$ cat src/rtl/chiplet_types_pkg.sv
// Shared chiplet types: packet-id width and the TX message scheduler state encoding.
// The scheduler and its sub-blocks import this package.
package chiplet_types_pkg;

   localparam int PKT_ID_W    = 2;
   localparam int NUM_PKT_IDS = 1 << PKT_ID_W;

   typedef logic [PKT_ID_W-1:0] pkt_id_t;

   typedef enum logic [1:0] {
      SCHED_IDLE,
      SCHED_ISSUE,
      SCHED_WAIT,
      SCHED_RETIRE
   } tx_sched_state_e;

endpackage

$ cat src/rtl/socetlib_counter.sv
// Saturating up-counter with a synchronous clear and a count enable.
// Clear takes priority over enable.
module socetlib_counter #(
   parameter int               WIDTH = 4,
   parameter logic [WIDTH-1:0] MAX   = '1
) (
   input  logic             clk,
   input  logic             n_rst,
   input  logic             clear,
   input  logic             count_enable,
   output logic [WIDTH-1:0] count
);

   // NOTE: sequential state always uses non-blocking assignments so that every register samples pre-edge values.
   always_ff @(posedge clk or negedge n_rst) begin
      if (!n_rst) begin
         count <= '0;
      end else if (clear) begin
         count <= '0;
      end else if (count_enable && (count != MAX)) begin
         count <= count + 1'b1;
      end
   end

endmodule

$ cat src/rtl/tx_rr_arbiter.sv
// Combinational rotating-priority picker.
// The search starts at ptr and moves upward with wrap; the first set request wins.
module tx_rr_arbiter #(
   parameter int NUM_MSGS = 4,
   parameter int ID_W     = $clog2(NUM_MSGS)
) (
   input  logic [NUM_MSGS-1:0] req,
   input  logic [ID_W-1:0]     ptr,
   output logic [ID_W-1:0]     grant_id,
   output logic                grant_valid
);

   // NOTE: every output gets a default before the loop, so no path through the block can infer a latch.
   always_comb begin
      grant_valid = 1'b0;
      grant_id    = '0;
      // Walk from the farthest offset down so the offset nearest ptr is written last.
      for (int i = NUM_MSGS - 1; i >= 0; i--) begin
         if (req[(int'(ptr) + i) % NUM_MSGS]) begin
            grant_valid = 1'b1;
            grant_id    = ID_W'((int'(ptr) + i) % NUM_MSGS);
         end
      end
   end

endmodule

$ cat src/rtl/tx_msg_scheduler.sv
// Picks one eligible message slot at a time (round-robin), triggers the TX FSM, waits for
// the packet to finish and retires the slot; a watchdog aborts a transfer that never completes.
module tx_msg_scheduler
   import chiplet_types_pkg::*;
#(
   parameter int NUM_MSGS       = NUM_PKT_IDS,
   parameter int TIMEOUT_CYCLES = 1024,
   localparam int ID_W          = $clog2(NUM_MSGS),
   localparam int CNT_W         = (TIMEOUT_CYCLES > 0) ? $clog2(TIMEOUT_CYCLES + 1) : 1
) (
   input  logic                clk,
   input  logic                n_rst,
   input  logic [NUM_MSGS-1:0] msg_pending,
   input  logic [NUM_MSGS-1:0] msg_enable,
   input  logic                tx_idle,
   input  logic                tx_done,
   input  logic                err_clear,
   output logic [NUM_MSGS-1:0] trigger_send,
   output logic [NUM_MSGS-1:0] msg_clear,
   output logic [ID_W-1:0]     curr_id,
   output logic                busy,
   output logic                timeout_err
);

   tx_sched_state_e state_q, state_d;
   logic [ID_W-1:0]     curr_id_q, rr_ptr_q, next_ptr;
   logic [ID_W-1:0]     grant_id;
   logic                grant_valid;
   logic                grant_take;
   logic                timeout_hit;
   logic                timeout_err_q;
   logic [NUM_MSGS-1:0] eligible;
   logic [CNT_W-1:0]    wd_count;

   assign eligible   = msg_pending & msg_enable;
   assign grant_take = (state_q == SCHED_IDLE) && grant_valid && tx_idle;
   assign next_ptr   = (curr_id_q == ID_W'(NUM_MSGS - 1)) ? '0 : curr_id_q + 1'b1;

   tx_rr_arbiter #(
      .NUM_MSGS (NUM_MSGS),
      .ID_W     (ID_W)
   ) u_arbiter (
      .req         (eligible),
      .ptr         (rr_ptr_q),
      .grant_id    (grant_id),
      .grant_valid (grant_valid)
   );

   socetlib_counter #(
      .WIDTH (CNT_W),
      .MAX   (CNT_W'(TIMEOUT_CYCLES))
   ) u_watchdog (
      .clk          (clk),
      .n_rst        (n_rst),
      .clear        (state_q == SCHED_ISSUE),
      .count_enable (state_q == SCHED_WAIT),
      .count        (wd_count)
   );

   // Fire on the last allowed WAIT cycle so WAIT lasts exactly TIMEOUT_CYCLES cycles.
   generate
      if (TIMEOUT_CYCLES > 0) begin : g_watchdog
         assign timeout_hit = (state_q == SCHED_WAIT) && (wd_count == CNT_W'(TIMEOUT_CYCLES - 1));
      end else begin : g_no_watchdog
         assign timeout_hit = 1'b0;
      end
   endgenerate

   always_ff @(posedge clk or negedge n_rst) begin
      if (!n_rst) begin
         state_q <= SCHED_IDLE;
      end else begin
         state_q <= state_d;
      end
   end

   always_comb begin
      state_d = state_q;
      unique case (state_q)
         SCHED_IDLE:   if (grant_take) state_d = SCHED_ISSUE;
         SCHED_ISSUE:  state_d = SCHED_WAIT;
         SCHED_WAIT: begin
            if (timeout_hit) begin
               state_d = SCHED_IDLE;
            end else if (tx_done) begin
               state_d = SCHED_RETIRE;
            end
         end
         SCHED_RETIRE: state_d = SCHED_IDLE;
         default:      state_d = SCHED_IDLE;
      endcase
   end

   always_comb begin
      trigger_send = '0;
      msg_clear    = '0;
      busy         = (state_q != SCHED_IDLE);
      if (state_q == SCHED_ISSUE) trigger_send[curr_id_q] = 1'b1;
      if (state_q == SCHED_RETIRE) msg_clear[curr_id_q] = 1'b1;
   end

   // A timeout moves the pointer past the stuck slot without clearing it, so it is retried last.
   always_ff @(posedge clk or negedge n_rst) begin
      if (!n_rst) begin
         curr_id_q     <= '0;
         rr_ptr_q      <= '0;
         timeout_err_q <= 1'b0;
      end else begin
         if (grant_take) curr_id_q <= grant_id;
         if ((state_q == SCHED_RETIRE) || timeout_hit) rr_ptr_q <= next_ptr;
         if (timeout_hit) begin
            timeout_err_q <= 1'b1;
         end else if (err_clear) begin
            timeout_err_q <= 1'b0;
         end
      end
   end

   assign curr_id     = curr_id_q;
   assign timeout_err = timeout_err_q;

endmodule

$ cat config.mk
export PLATFORM = ihp-sg13g2
export DESIGN_NAME = tx_msg_scheduler
export DESIGN_NICKNAME = d
export VERILOG_FILES = /design/src/rtl/chiplet_types_pkg.sv /design/src/rtl/socetlib_counter.sv /design/src/rtl/tx_rr_arbiter.sv /design/src/rtl/tx_msg_scheduler.sv
export SDC_FILE = /design/constraint.sdc
export NUM_CORES = 1
export LEC_CHECK = 0
export ABC_AREA = 1
export ABC_CLOCK_PERIOD_IN_PS = 900
export BUFFER_PORTS_ARGS = -buffer_cell sg13g2_buf_4
export CORE_MARGIN = 20
export CORE_UTILIZATION = 45
export CTS_BUF_LIST = sg13g2_buf_2
export CTS_CLUSTER_DIAMETER = 60
export DETAILED_ROUTE_END_ITERATION = 6
export PLACE_DENSITY = 0.76
export SKIP_CTS_REPAIR_TIMING = 1
export SYNTH_ARGS = -nofsm -noshare
export SYNTH_HDL_FRONTEND = slang
export SYNTH_SLANG_ARGS = --single-unit
$ cat constraint.sdc
create_clock -name clk -period 0.9 [get_ports clk]
set_input_delay 0.045 -clock clk [delete_from_list [all_inputs] [get_ports clk]]
set_output_delay 0.045 -clock clk [all_outputs]
set_load 0.02 [all_outputs]
# ---- Yosys cells after proc, flatten, opt, wreduce, memory -nomap -nowiden
# Cells that the tools add are included.
dict set report totals {
  regBits 18
  inputBits 13
  wordCells 74
}
dict set report classes {
  addsub 5
  magnitude_cmp 6
  n_eq_ne 8
  n_mux 32
  n_bitwise 4
  reduce_logical 14
}
# op count
set op_table {}
lappend op_table {{11-bit two-way mux} 2}
lappend op_table {{2-bit two-way mux} 8}
lappend op_table {{1-bit two-way mux} 14}
lappend op_table {{3-bit by 4-bit < comparator with 1-bit output, second input constant} 3}
lappend op_table {{11-bit by 1-bit adder with 11-bit output, second input constant} 1}
lappend op_table {{11-bit by 10-bit equality test with 1-bit output, second input constant} 1}
lappend op_table {{11-bit != test, second input constant} 1}
lappend op_table {{1-bit binary-select mux with 2-bit select} 4}
lappend op_table {{4-bit two-way mux} 2}
lappend op_table {{2-bit one-hot mux with 4 select lines} 1}
lappend op_table {{2-bit equality test, second input constant} 3}
lappend op_table {{2-bit by 3-bit < comparator with 1-bit output, second input constant} 2}
lappend op_table {{2-bit nonzero test} 3}
lappend op_table {{2-bit OR reduction} 3}
lappend op_table {{1-bit logical AND} 5}
lappend op_table {{2-bit by 1-bit adder with 2-bit output, second input constant} 2}
lappend op_table {{2-bit adder, second input constant} 2}
lappend op_table {{4-bit AND} 1}
lappend op_table {{1-bit AND, first input constant} 3}
lappend op_table {{3-bit != test, second input constant} 1}
lappend op_table {{1-bit demux with 2-bit select} 1}
lappend op_table {{2-bit by 1-bit equality test with 1-bit output, second input constant} 1}
lappend op_table {{2-bit by 1-bit greater-or-equal comparator with 1-bit output, second input constant} 1}
lappend op_table {{2-bit logical NOT} 1}
lappend op_table {{other kinds (3)} 3}

# ---- Longest topological paths before layout
# Gate-level depths: netlist of the first run.
dict set report logic_depth {
  ltp_word 14
  ltp_mapped 11
  mapped_depth_nobuf 10
}

# ---- Hierarchy
# From an unflattened synthesis of the first run, not the netlist that was laid out.
dict set report unflattened {
  cells_unflattened 186
  hier_area_um2 2324.2
}
# module instances cells_each area_per_inst_um2 seq_area_each_um2
set by_module_without_submodules {}
lappend by_module_without_submodules {socetlib_counter 1 79 1094.1 538.9}
lappend by_module_without_submodules {tx_msg_scheduler 1 69 829.2 342.9}
lappend by_module_without_submodules {tx_rr_arbiter 1 38 401.0 0.0}

# ---- Worst setup path before layout of the first run
# Ideal clock, no wire load.
dict set report synth_timing {
  path_type {register to register}
  start {register rr_ptr_q[0]}
  end {register curr_id_q[0], in the netlist curr_id[0]}
  setup_time_ps 119
  t_arrival_ps 825
  required_ps 781
  setup_slack_ps -44
  stages_incl_launch_ff 10
  synth_period_minus_slack_ps 944
  cell_sequence {dfrbpq_1 buf_16 nand2_1 nand2_2 nand2_2 o21ai_1 inv_2 nor2b_1 nand2_1 nand2_1}
}
dict set report synth_between {
  elab_chain_len 10
  elab_cells_between_ends 24
  classes_between {add/sub: 3; mux: 19; reduce/logical: 2}
}
# item line_no
set synth_rtl {}
lappend synth_rtl {{from (decl)} tx_msg_scheduler.sv:26} ;# logic [ID_W-1:0] curr_id_q, rr_ptr_q, next_ptr;
lappend synth_rtl {{from (signal assigned)} tx_msg_scheduler.sv:110} ;# if ((state_q == SCHED_RETIRE) || timeout_hit) rr_ptr_q <= next_ptr;
lappend synth_rtl {{2-bit adder} {tx_rr_arbiter.sv:19, tx_rr_arbiter.sv:21}}
lappend synth_rtl {{1-bit binary-select mux with 2-bit select} tx_rr_arbiter.sv:19} ;# if (req[(int'(ptr) + i) % NUM_MSGS]) begin
lappend synth_rtl {{1-bit two-way mux (not written as such) (2 in a row)} tx_rr_arbiter.sv:19}
lappend synth_rtl {{1-bit two-way mux (4 in a row)} tx_rr_arbiter.sv:19}
lappend synth_rtl {{1-bit logical AND (2 in a row)} tx_msg_scheduler.sv:36} ;# assign grant_take = (state_q == SCHED_IDLE) && grant_valid && tx_idle;
lappend synth_rtl {{to (signal assigned)} tx_msg_scheduler.sv:109} ;# if (grant_take) curr_id_q <= grant_id;
lappend synth_rtl {{to (decl)} tx_msg_scheduler.sv:26}
# Several ways; a longest one is shown, not always the timed one. The select of a mux whose other input is x is not followed.
# A chain may end at the register's enable or synchronous reset.

# ---- Final worst setup path of the first run
dict set report layout_timing {
  start {register rr_ptr_q[0]}
  end {register curr_id_q[1], in the netlist curr_id[1]}
}
# Same word-level chain as after synthesis.

==> impl_metrics.env, run 1 <==
export IMPL_cts_root_buf="buf_2"
export IMPL_htreeDepth=2
export IMPL_dp_cells=241
export IMPL_cp_max_fo=6
export IMPL_fanout_violations=0
export IMPL_maxCapViolations=0
export IMPL_grt_total_usage=0.0539
export IMPL_dp_hpwl_um=3640
export IMPL_pwr_density_cell_nw_per_um2=1190
export IMPL_numCtsBuffers=5
export IMPL_io_buffers=24
export IMPL_vias=1362
export IMPL_final_hold_violation_count=0
export IMPL_leakage_nw=107
export IMPL_ys_seq_area_frac=0.395
export IMPL_gp_congestion=0.555
export IMPL_drt_iter0_drc=62
export IMPL_cts_tree="built"
export IMPL_fp_row_count=17
export IMPL_fmax_ghz=0.929
export IMPL_syn_inst=178
export IMPL_viasPerCell=5.26
export IMPL_antenna_found_initial=0
export IMPL_core_sq_um=4500
export IMPL_die_h_um=110
export IMPL_fin_skew_ns=0.00726
export IMPL_grt_pass1_wl_um=7540
export IMPL_tightest_slew_ns=0.173
export IMPL_fin_ws_ns=-0.176
export IMPL_syn2layout_area_growth_pct=41.3
export IMPL_crit_type="reg2reg"
export IMPL_num_antenna_cells=0
export IMPL_dieArea_sq_um=12200
export IMPL_ys_ff_latch=18
export IMPL_fin_util=0.700
export IMPL_route_detailed_drc=0
export IMPL_cts_sinks=18
export IMPL_wl_per_cell_um=18.2
export IMPL_required_ns=0.96
export IMPL_die_width_um=110
export IMPL_n_tap_cell=0
export IMPL_rsz0062_at_grt="true"
export IMPL_grt_max_degree=9
export IMPL_final_antenna_net_count=0
export IMPL_hp_class="in2async"
export IMPL_clk_pin_slew_ns=0.06
export IMPL_gr_total_overflow=0
export IMPL_dr_pass1_iters=4
export IMPL_routed_wirelength_um=4700
export IMPL_critPathCaptureType="register"
export IMPL_slew_limit_headroom=0.931
export IMPL_postSynthAreaPerCell_sq_um=12.5
export IMPL_synth_distinct_cells=20
export IMPL_synthesis_nets=191
export IMPL_insertion_delay_ns=0.19
export IMPL_yosys_warnings=1
export IMPL_final_min_clock_period_ns=1.08
export IMPL_maxSlewViolCount=0
export IMPL_critPathArrivalTime_ns=1.14
export IMPL_finalSetupViolCount=18
export IMPL_syn_area_sq_um=2230
export IMPL_fin_crit_sh=1.20
export IMPL_vdd_ir_drop_worst_uv=12700
export IMPL_grt_pass1_vias=1328
export IMPL_clk_path_buf_depth=2
export IMPL_pin_count=25
export IMPL_outcome="complete, but fails checks"
export IMPL_fin_hold_ws_ns=0.0602
export IMPL_critPathLaunchType="register"
export IMPL_drive_gt1_frac=0.344
export IMPL_start_util=0.495
export IMPL_violations="setup timing"
export IMPL_final_nets=271
export IMPL_finalNonFillerCells=259
-- critical path, cell delays in order (launching register included) --
cell and delay (ns):
dfrbpq_2 0.26, buf_8 0.10, nand2_2 0.04, nand2_2 0.06
buf_1 0.09, nor2_1 0.06, a21oi_1 0.07, o21ai_1 0.14
nand2_1 0.07, o21ai_1 0.05
-- synthesized netlist by cell type --
master	count	share of area
nand2_1	47	0.15
nor2_2	1	0.0049
o21ai_1	11	0.045
nor2b_1	6	0.024
nand3_1	11	0.045
inv_2	1	0.0033
buf_16	1	0.020
xor2_1	1	0.0065
nor2_1	21	0.068
a21oi_1	13	0.053
dfrbpq_1	18	0.40
nand2b_1	4	0.016
nor3_1	10	0.041
xnor2_1	1	0.0065
buf_1	1	0.0033
nor3_2	1	0.0073
nor2b_2	2	0.011
inv_8	1	0.0081
inv_1	18	0.044
nand2_2	9	0.044
-- layer usage --
metal	routed length, um	up-vias	global-route usage
Metal5	0	-	0
Metal4	67	0	0
Metal3	1980	16	0.0853
Metal2	2660	605	0.137
Metal1	-	741	-
-- stage by stage --
stage | TNS (ns) | worst slack [ns] | instance area, sq um | total power [mW]
2_1_floorplan | -0.0239 | -0.00852 | 2250 | 2.55
3_3_place_gp | -0.945 | -0.0962 | 2850 | 3.05
3_5_place_dp | -1.38 | -0.169 | 2850 | 3.11
4_1_cts | -2.04 | -0.171 | 2910 | 3.43
5_1_grt | -3.18 | -0.251 | 3150 | 3.99
6_report | -1.98 | -0.176 | 3150 | 3.74
-- registers in the layout, summed over array words and instances (netlist names) --
| signal | count |
|---|---|
| timeout_err | 1 |
| u_watchdog.count | 11 |
| curr_id | 2 |
| state_q | 2 |
| rr_ptr_q | 2 |
-- layout by cell type, fill, tap and decap left out --
cell type	instances
nor3_1	4
nor2b_2	3
nor2_1	17
buf_4	23
inv_4	2
inv_1	15
nor2_2	5
dfrbpq_2	9
nor3_2	7
xnor2_1	1
nand2_2	20
nor2b_1	5
nand2_1	36
xor2_1	1
inv_8	1
dfrbpq_1	9
inv_2	4
nand2b_1	4
o21ai_1	11
buf_8	3
a21oi_2	1
buf_2	11
buf_1	44
a21oi_1	12
nand3_1	11
-- kinds of logic (layout without fill, tap and decap cells) --
family                    Yosys count  in the layout  synth area share
AOI/OAI and AO/OA                  24             24            0.0976
buffers and inverters              22            103            0.0789
xor gates and xnor gates            2              2            0.0130
and+or+nand+nor                   112            112             0.415
DFF                                18             18             0.395
-- where the power goes --
| part | internal [mW] | switching [mW] | total (mW) |
|---|---|---|---|
| Clock | 0.138 | 0.185 | 0.323 |
| Combinational | 0.847 | 1.04 | 1.88 |
| Sequential | 1.38 | 0.151 | 1.53 |
-- final cells by class --
class                      count  area (sq um)
clock buffer                   6          54.4
timing repair buffer          75           769
sequential                    18           898
clock inverter                 2          10.9
fill                         226          1350
inverter                      20           140
multi-input combinational    138          1280
-- path summary, 6_finish.rpt --
kind                       cells after the start         from           to  slack (ns)
setup / recovery                               9  rr_ptr_q[0]   curr_id[1]       -0.18
hold / removal                                 1        n_rst   curr_id[0]        0.06
setup reg to reg                               9  rr_ptr_q[0]   curr_id[1]       -0.18
hold reg to reg                                2  timeout_err  timeout_err        0.30
max in group asynchronous                      2        n_rst   state_q[1]        0.59
min in group clk                               3    err_clear  timeout_err        0.06
Power figures use the tool's default switching activity.
==> run 2: changes to the inputs <==
--- a/config.mk
+++ b/config.mk
@@ -6,14 +6,14 @@
 export NUM_CORES = 1
 export LEC_CHECK = 0
 export ABC_AREA = 1
-export ABC_CLOCK_PERIOD_IN_PS = 900
+export ABC_CLOCK_PERIOD_IN_PS = 1400
 export BUFFER_PORTS_ARGS = -buffer_cell sg13g2_buf_4
 export CORE_MARGIN = 20
 export CORE_UTILIZATION = 45
 export CTS_BUF_LIST = sg13g2_buf_2
 export CTS_CLUSTER_DIAMETER = 60
 export DETAILED_ROUTE_END_ITERATION = 6
-export PLACE_DENSITY = 0.76
+export PLACE_DENSITY = 0.73
 export SKIP_CTS_REPAIR_TIMING = 1
 export SYNTH_ARGS = -nofsm -noshare
 export SYNTH_HDL_FRONTEND = slang
==> constraint.sdc (replaced) <==
create_clock -name clk -period 1.4 [get_ports clk]
set_input_delay 0.07 -clock clk [delete_from_list [all_inputs] [get_ports clk]]
set_output_delay 0.07 -clock clk [all_outputs]
set_load 0.02 [all_outputs]
==> impl_metrics.env, run 2 (synthesized netlist as in run 1, its figures left out) <==
export IMPL_final_hold_violation_count=0
export IMPL_cp_max_fo=8
export IMPL_gr_total_overflow=0
export IMPL_critPathArrivalTime_ns=1.22
export IMPL_pin_count=25
export IMPL_tightest_slew_ns=0.252
export IMPL_wl_metal2_um=2060
export IMPL_wl_per_cell_um=18.3
export IMPL_clk_path_buf_depth=2
export IMPL_rsz0062_at_grt="false"
export IMPL_grt_pass1_wl_um=6540
export IMPL_drive_gt1_frac=0.208
export IMPL_worstSetupStartpoint="rr_ptr_q[0]"
export IMPL_finalSetupViolCount=0
export IMPL_die_h_um=110
export IMPL_final_nets=225
export IMPL_clk_pin_slew_ns=0.06
export IMPL_route_detailed_drc=0
export IMPL_htreeDepth=2
export IMPL_crit_type="reg2reg"
export IMPL_grt_total_usage=0.0470
export IMPL_final_common_cell="nand2_1"
export IMPL_regMostFlops="u_watchdog.count"
export IMPL_n_tap_cell=0
export IMPL_start_util=0.495
export IMPL_fin_skew_ns=0.00427
export IMPL_final_min_clock_period_ns=1.15
export IMPL_core_sq_um=4500
export IMPL_fanout_violations=0
export IMPL_worstHoldStart="tx_done"
export IMPL_hp_class="in2reg"
export IMPL_dp_cells=205
export IMPL_final_antenna_net_count=0
export IMPL_dieArea_sq_um=12200
export IMPL_fp_row_count=17
export IMPL_dp_hpwl_um=3220
export IMPL_fmax_ghz=0.873
export IMPL_wl_metal3_um=1780
export IMPL_syn2layout_area_growth_pct=17.4
export IMPL_gp_congestion=0.569
export IMPL_fin_crit_sh=0.818
export IMPL_reg2reg_from="rr_ptr_q[0]"
export IMPL_dr_pass1_iters=4
export IMPL_num_antenna_cells=0
export IMPL_critPathCaptureType="register"
export IMPL_critPathLaunchType="register"
export IMPL_route_metal4_wl_um=36
export IMPL_drt_iter0_drc=61
export IMPL_io_buffers=24
export IMPL_grt_max_degree=9
export IMPL_layout_cells_most_common_list="nand2_1, buf_4, nor2_1"
export IMPL_vdd_ir_drop_worst_uv=9160
export IMPL_vias=1176
export IMPL_placed_area_sq_um=2560
export IMPL_fin_area_sq_um=2620
export IMPL_antenna_found_initial=0
export IMPL_maxCapViolations=0
export IMPL_outcome="complete, no violations"
export IMPL_slew_limit_headroom=0.900
export IMPL_cts_tree="built"
export IMPL_routed_wirelength_um=3870
export IMPL_largest_register_ffs=11
export IMPL_cts_root_buf="buf_2"
export IMPL_die_width_um=110
export IMPL_viasPerCell=5.55
export IMPL_pwr_density_cell_nw_per_um2=770
export IMPL_maxSlewViolCount=0
export IMPL_finalNonFillerCells=212
export IMPL_finalSetupTns_ns=0
export IMPL_whs_path_depth=3
export IMPL_numCtsBuffers=5
export IMPL_leakage_nw=133
export IMPL_insertion_delay_ns=0.19
export IMPL_reg2reg_depth=8
export IMPL_cts_sinks=18
export IMPL_required_ns=1.48
export IMPL_grt_pass1_vias=1162
run 2: cell types whose count changed in the layout (fill, tap and decap cells not counted), moves of 4 or more:
cell,delta
inv_1,+5
nor2_1,+4
nand2_1,+11
buf_2,-6
nor2_2,-4
dfrbpq_1,+9
nor3_2,-6
dfrbpq_2,-9
nand2_2,-11
nor3_1,+6
buf_1,-39
run 2: per-layer routing:
metal,GRT usage,share of wire,up-vias
Metal2,0.120,0.53,521
Metal4,0,0.0093,2
Metal1,-,-,645
Metal5,0,0.00026,-
Metal3,0.0741,0.46,8
run 2: stage by stage:
stage,util,hold slack (ns),worst slack (ns),power [mW]
floorplan,-,0.167,0.456,1.63
global placement,0.569,0.276,0.291,1.83
detailed placement,0.569,0.279,0.268,1.84
CTS,0.581,0.0697,0.251,2.03
global route,0.581,0.0561,0.145,2.15
finish,0.581,0.0800,0.254,2.02
run 2: where the power goes:
group | switching (mW) | internal [mW]
Clock | 0.115 | 0.0753
Combinational | 0.519 | 0.340
Sequential | 0.0942 | 0.873
Total | 0.728 | 1.29
run 2: path summary, 6_finish.rpt:
| check | to | slack, ns |
|---|---|---|
| worst max register to register | curr_id[0] | 0.25 |
| worst max-delay path | curr_id[0] | 0.25 |
| worst min register to register | u_watchdog.count[6] | 0.30 |
| worst min-delay path | state_q[0] | 0.08 |
| min in group asynchronous | curr_id[0] | 0.09 |
| max in group asynchronous | u_watchdog.count[6] | 1.05 |
run 2: layout make-up:
type	count	area, sq um
fill	248	1890
multi-input combinational	138	1170
sequential	18	882
timing repair buffer	29	385
inverter	20	123
clock buffer	5	45.4
clock inverter	2	10.9
run 2: critical path, stage by stage (launching register included):
cell      delay (ns)
dfrbpq_1        0.32
nand2_1         0.14
nand2_2         0.07
nand2_2         0.06
o21ai_1         0.23
inv_2           0.06
nor2b_1         0.08
nand2_1         0.03
nand2_1         0.04
==> run 3: changes to the inputs <==
--- a/config.mk
+++ b/config.mk
@@ -6,7 +6,7 @@
 export NUM_CORES = 1
 export LEC_CHECK = 0
 export ABC_AREA = 1
-export ABC_CLOCK_PERIOD_IN_PS = 1400
+export ABC_CLOCK_PERIOD_IN_PS = 1070
 export BUFFER_PORTS_ARGS = -buffer_cell sg13g2_buf_4
 export CORE_MARGIN = 20
 export CORE_UTILIZATION = 45
==> constraint.sdc (replaced) <==
create_clock -name clk -period 1.07 [get_ports clk]
set_input_delay 0.0535 -clock clk [delete_from_list [all_inputs] [get_ports clk]]
set_output_delay 0.0535 -clock clk [all_outputs]
set_load 0.02 [all_outputs]
==> impl_metrics.env, run 3 (synthesized netlist as in run 1, its figures left out) <==
export IMPL_outcome="complete, no violations"
export IMPL_drive_gt1_frac=0.284
export IMPL_die_width_um=110
export IMPL_leakage_nw=123
export IMPL_syn2layout_area_growth_pct=25.5
export IMPL_cts_tree="built"
export IMPL_fillCellCount=245
export IMPL_fmax_ghz=0.956
export IMPL_pin_count=25
export IMPL_io_buffers=24
export IMPL_final_antenna_net_count=0
export IMPL_required_ns=1.14
export IMPL_largest_register_ffs=11
export IMPL_vias=1302
export IMPL_final_min_clock_period_ns=1.05
export IMPL_final_common_cell="nand2_1"
export IMPL_cp_max_fo=5
export IMPL_cts_root_buf="buf_2"
export IMPL_dp_hpwl_um=3400
export IMPL_grt_total_usage=0.0513
export IMPL_regArea_sq_um=893
export IMPL_crit_type="reg2reg"
export IMPL_tightest_slew_ns=0.185
export IMPL_die_h_um=110
export IMPL_maxCapViolations=0
export IMPL_worstHoldStart="tx_done"
export IMPL_route_metal4_wl_um=91
export IMPL_hp_class="in2reg"
export IMPL_wl_metal3_um=1950
export IMPL_critPathMaxStageDelay_ns=0.21
export IMPL_viasPerCell=5.79
export IMPL_wl_per_cell_um=20.0
export IMPL_start_util=0.495
export IMPL_fin_skew_ns=0.00570
export IMPL_final_hold_violation_count=0
export IMPL_numCtsBuffers=5
export IMPL_critPathArrivalTime_ns=1.12
export IMPL_clk_pin_slew_ns=0.06
export IMPL_final_nets=238
export IMPL_fanout_violations=0
export IMPL_cts_sinks=18
export IMPL_core_sq_um=4500
export IMPL_fp_row_count=17
export IMPL_reg2reg_from="u_watchdog.count[0]"
export IMPL_pwr_density_cell_nw_per_um2=1020
export IMPL_num_antenna_cells=0
export IMPL_fin_area_sq_um=2800
export IMPL_rsz0062_at_grt="true"
export IMPL_drt_iter0_drc=62
export IMPL_critPathCaptureType="register"
export IMPL_critPathLaunchType="register"
export IMPL_antenna_found_initial=0
export IMPL_grt_pass1_wl_um=7000
export IMPL_gr_total_overflow=0
export IMPL_n_tap_cell=0
export IMPL_grt_pass1_vias=1208
export IMPL_grt_max_degree=9
export IMPL_gp_congestion=0.561
export IMPL_fin_crit_sh=0.978
export IMPL_layout_cells_most_common_list="nand2_1, buf_4, nor2_1"
export IMPL_worstSetupStartpoint="u_watchdog.count[0]"
export IMPL_regMostFlops="u_watchdog.count"
export IMPL_clk_path_buf_depth=2
export IMPL_dieArea_sq_um=12200
export IMPL_wl_metal2_um=2470
export IMPL_crit_chain="nand2_2, nor3_2, inv_1, nor2_1, nor2b_2, nand2b_1, a21oi_1"
export IMPL_slowest_stage="dfrbpq_2"
export IMPL_maxSlewViolCount=0
export IMPL_htreeDepth=2
export IMPL_dr_pass1_iters=4
export IMPL_route_detailed_drc=0
export IMPL_vdd_ir_drop_worst_uv=7380
export IMPL_total_power_mw=2.86
export IMPL_placed_area_sq_um=2610
export IMPL_finalSetupViolCount=0
export IMPL_insertion_delay_ns=0.20
export IMPL_slew_limit_headroom=0.926
export IMPL_routed_wirelength_um=4510
export IMPL_multiInputGateArea_sq_um=1220
[run 3: cell types whose count changed in the layout (fill, tap and decap cells not counted)]
cell,previous run,this run
nor2_2,1,2
nand2_2,9,14
nor3_2,1,5
dfrbpq_1,18,12
inv_1,20,19
nor3_1,10,6
buf_8,0,1
inv_4,0,1
buf_2,5,7
nor2_1,21,20
buf_1,5,15
dfrbpq_2,0,6
nand2_1,47,42
[run 3: final timing paths]
path / to / depth (start not counted) / slack, ns
max: u_watchdog.count[7] / 7 / 0.02
min: state_q[0] / 3 / 0.07
max reg2reg: u_watchdog.count[7] / 7 / 0.02
min reg2reg: u_watchdog.count[0] / 1 / 0.31
max in group asynchronous: u_watchdog.count[7] / 2 / 0.74
min in group asynchronous: u_watchdog.count[5] / 1 / 0.08
[run 3: power breakdown]
part           total, mW  internal, mW  switching [mW]
logic               1.34         0.542           0.801
registers           1.27          1.16           0.109
clock network      0.253        0.0984           0.154
[run 3: area by class of cell]
class / count / area share
multi-input combinational: 138 / 0.437
clock buffer: 5 / 0.0162
inverter: 20 / 0.0460
sequential: 18 / 0.319
clock inverter: 2 / 0.00389
timing repair buffer: 42 / 0.178
[run 3: critical path: cells and delay by family, from the launching register on]
kind,cells,cell delay [ns]
compound gates,1,0.07
flops,1,0.21
buf+inv,1,0.09
simple gates,5,0.55
[run 3: through the flow]
step | hold WS, ns | instances | util | TNS (ns) | setup slack (ns)
finish | 0.0667 | 225 | 0.622 | 0 | 0.0240
floorplan | 0.151 | 178 | - | 0 | 0.126
detailed placement | 0.273 | 210 | 0.581 | -0.00650 | -0.00650
global placement | 0.256 | 210 | 0.581 | 0 | 0.0250
CTS | 0.0601 | 217 | 0.593 | -0.0621 | -0.0342
global route | 0.0573 | 225 | 0.622 | -0.550 | -0.0662
[run 3: routing by layer]
layer / vias to the layer above / global-route usage / share of wire
Metal5: - / 0 / 0
Metal4: 0 / 0 / 0.020
Metal3: 24 / 0.0818 / 0.43
Metal2: 608 / 0.130 / 0.55
Metal1: 670 / - / -
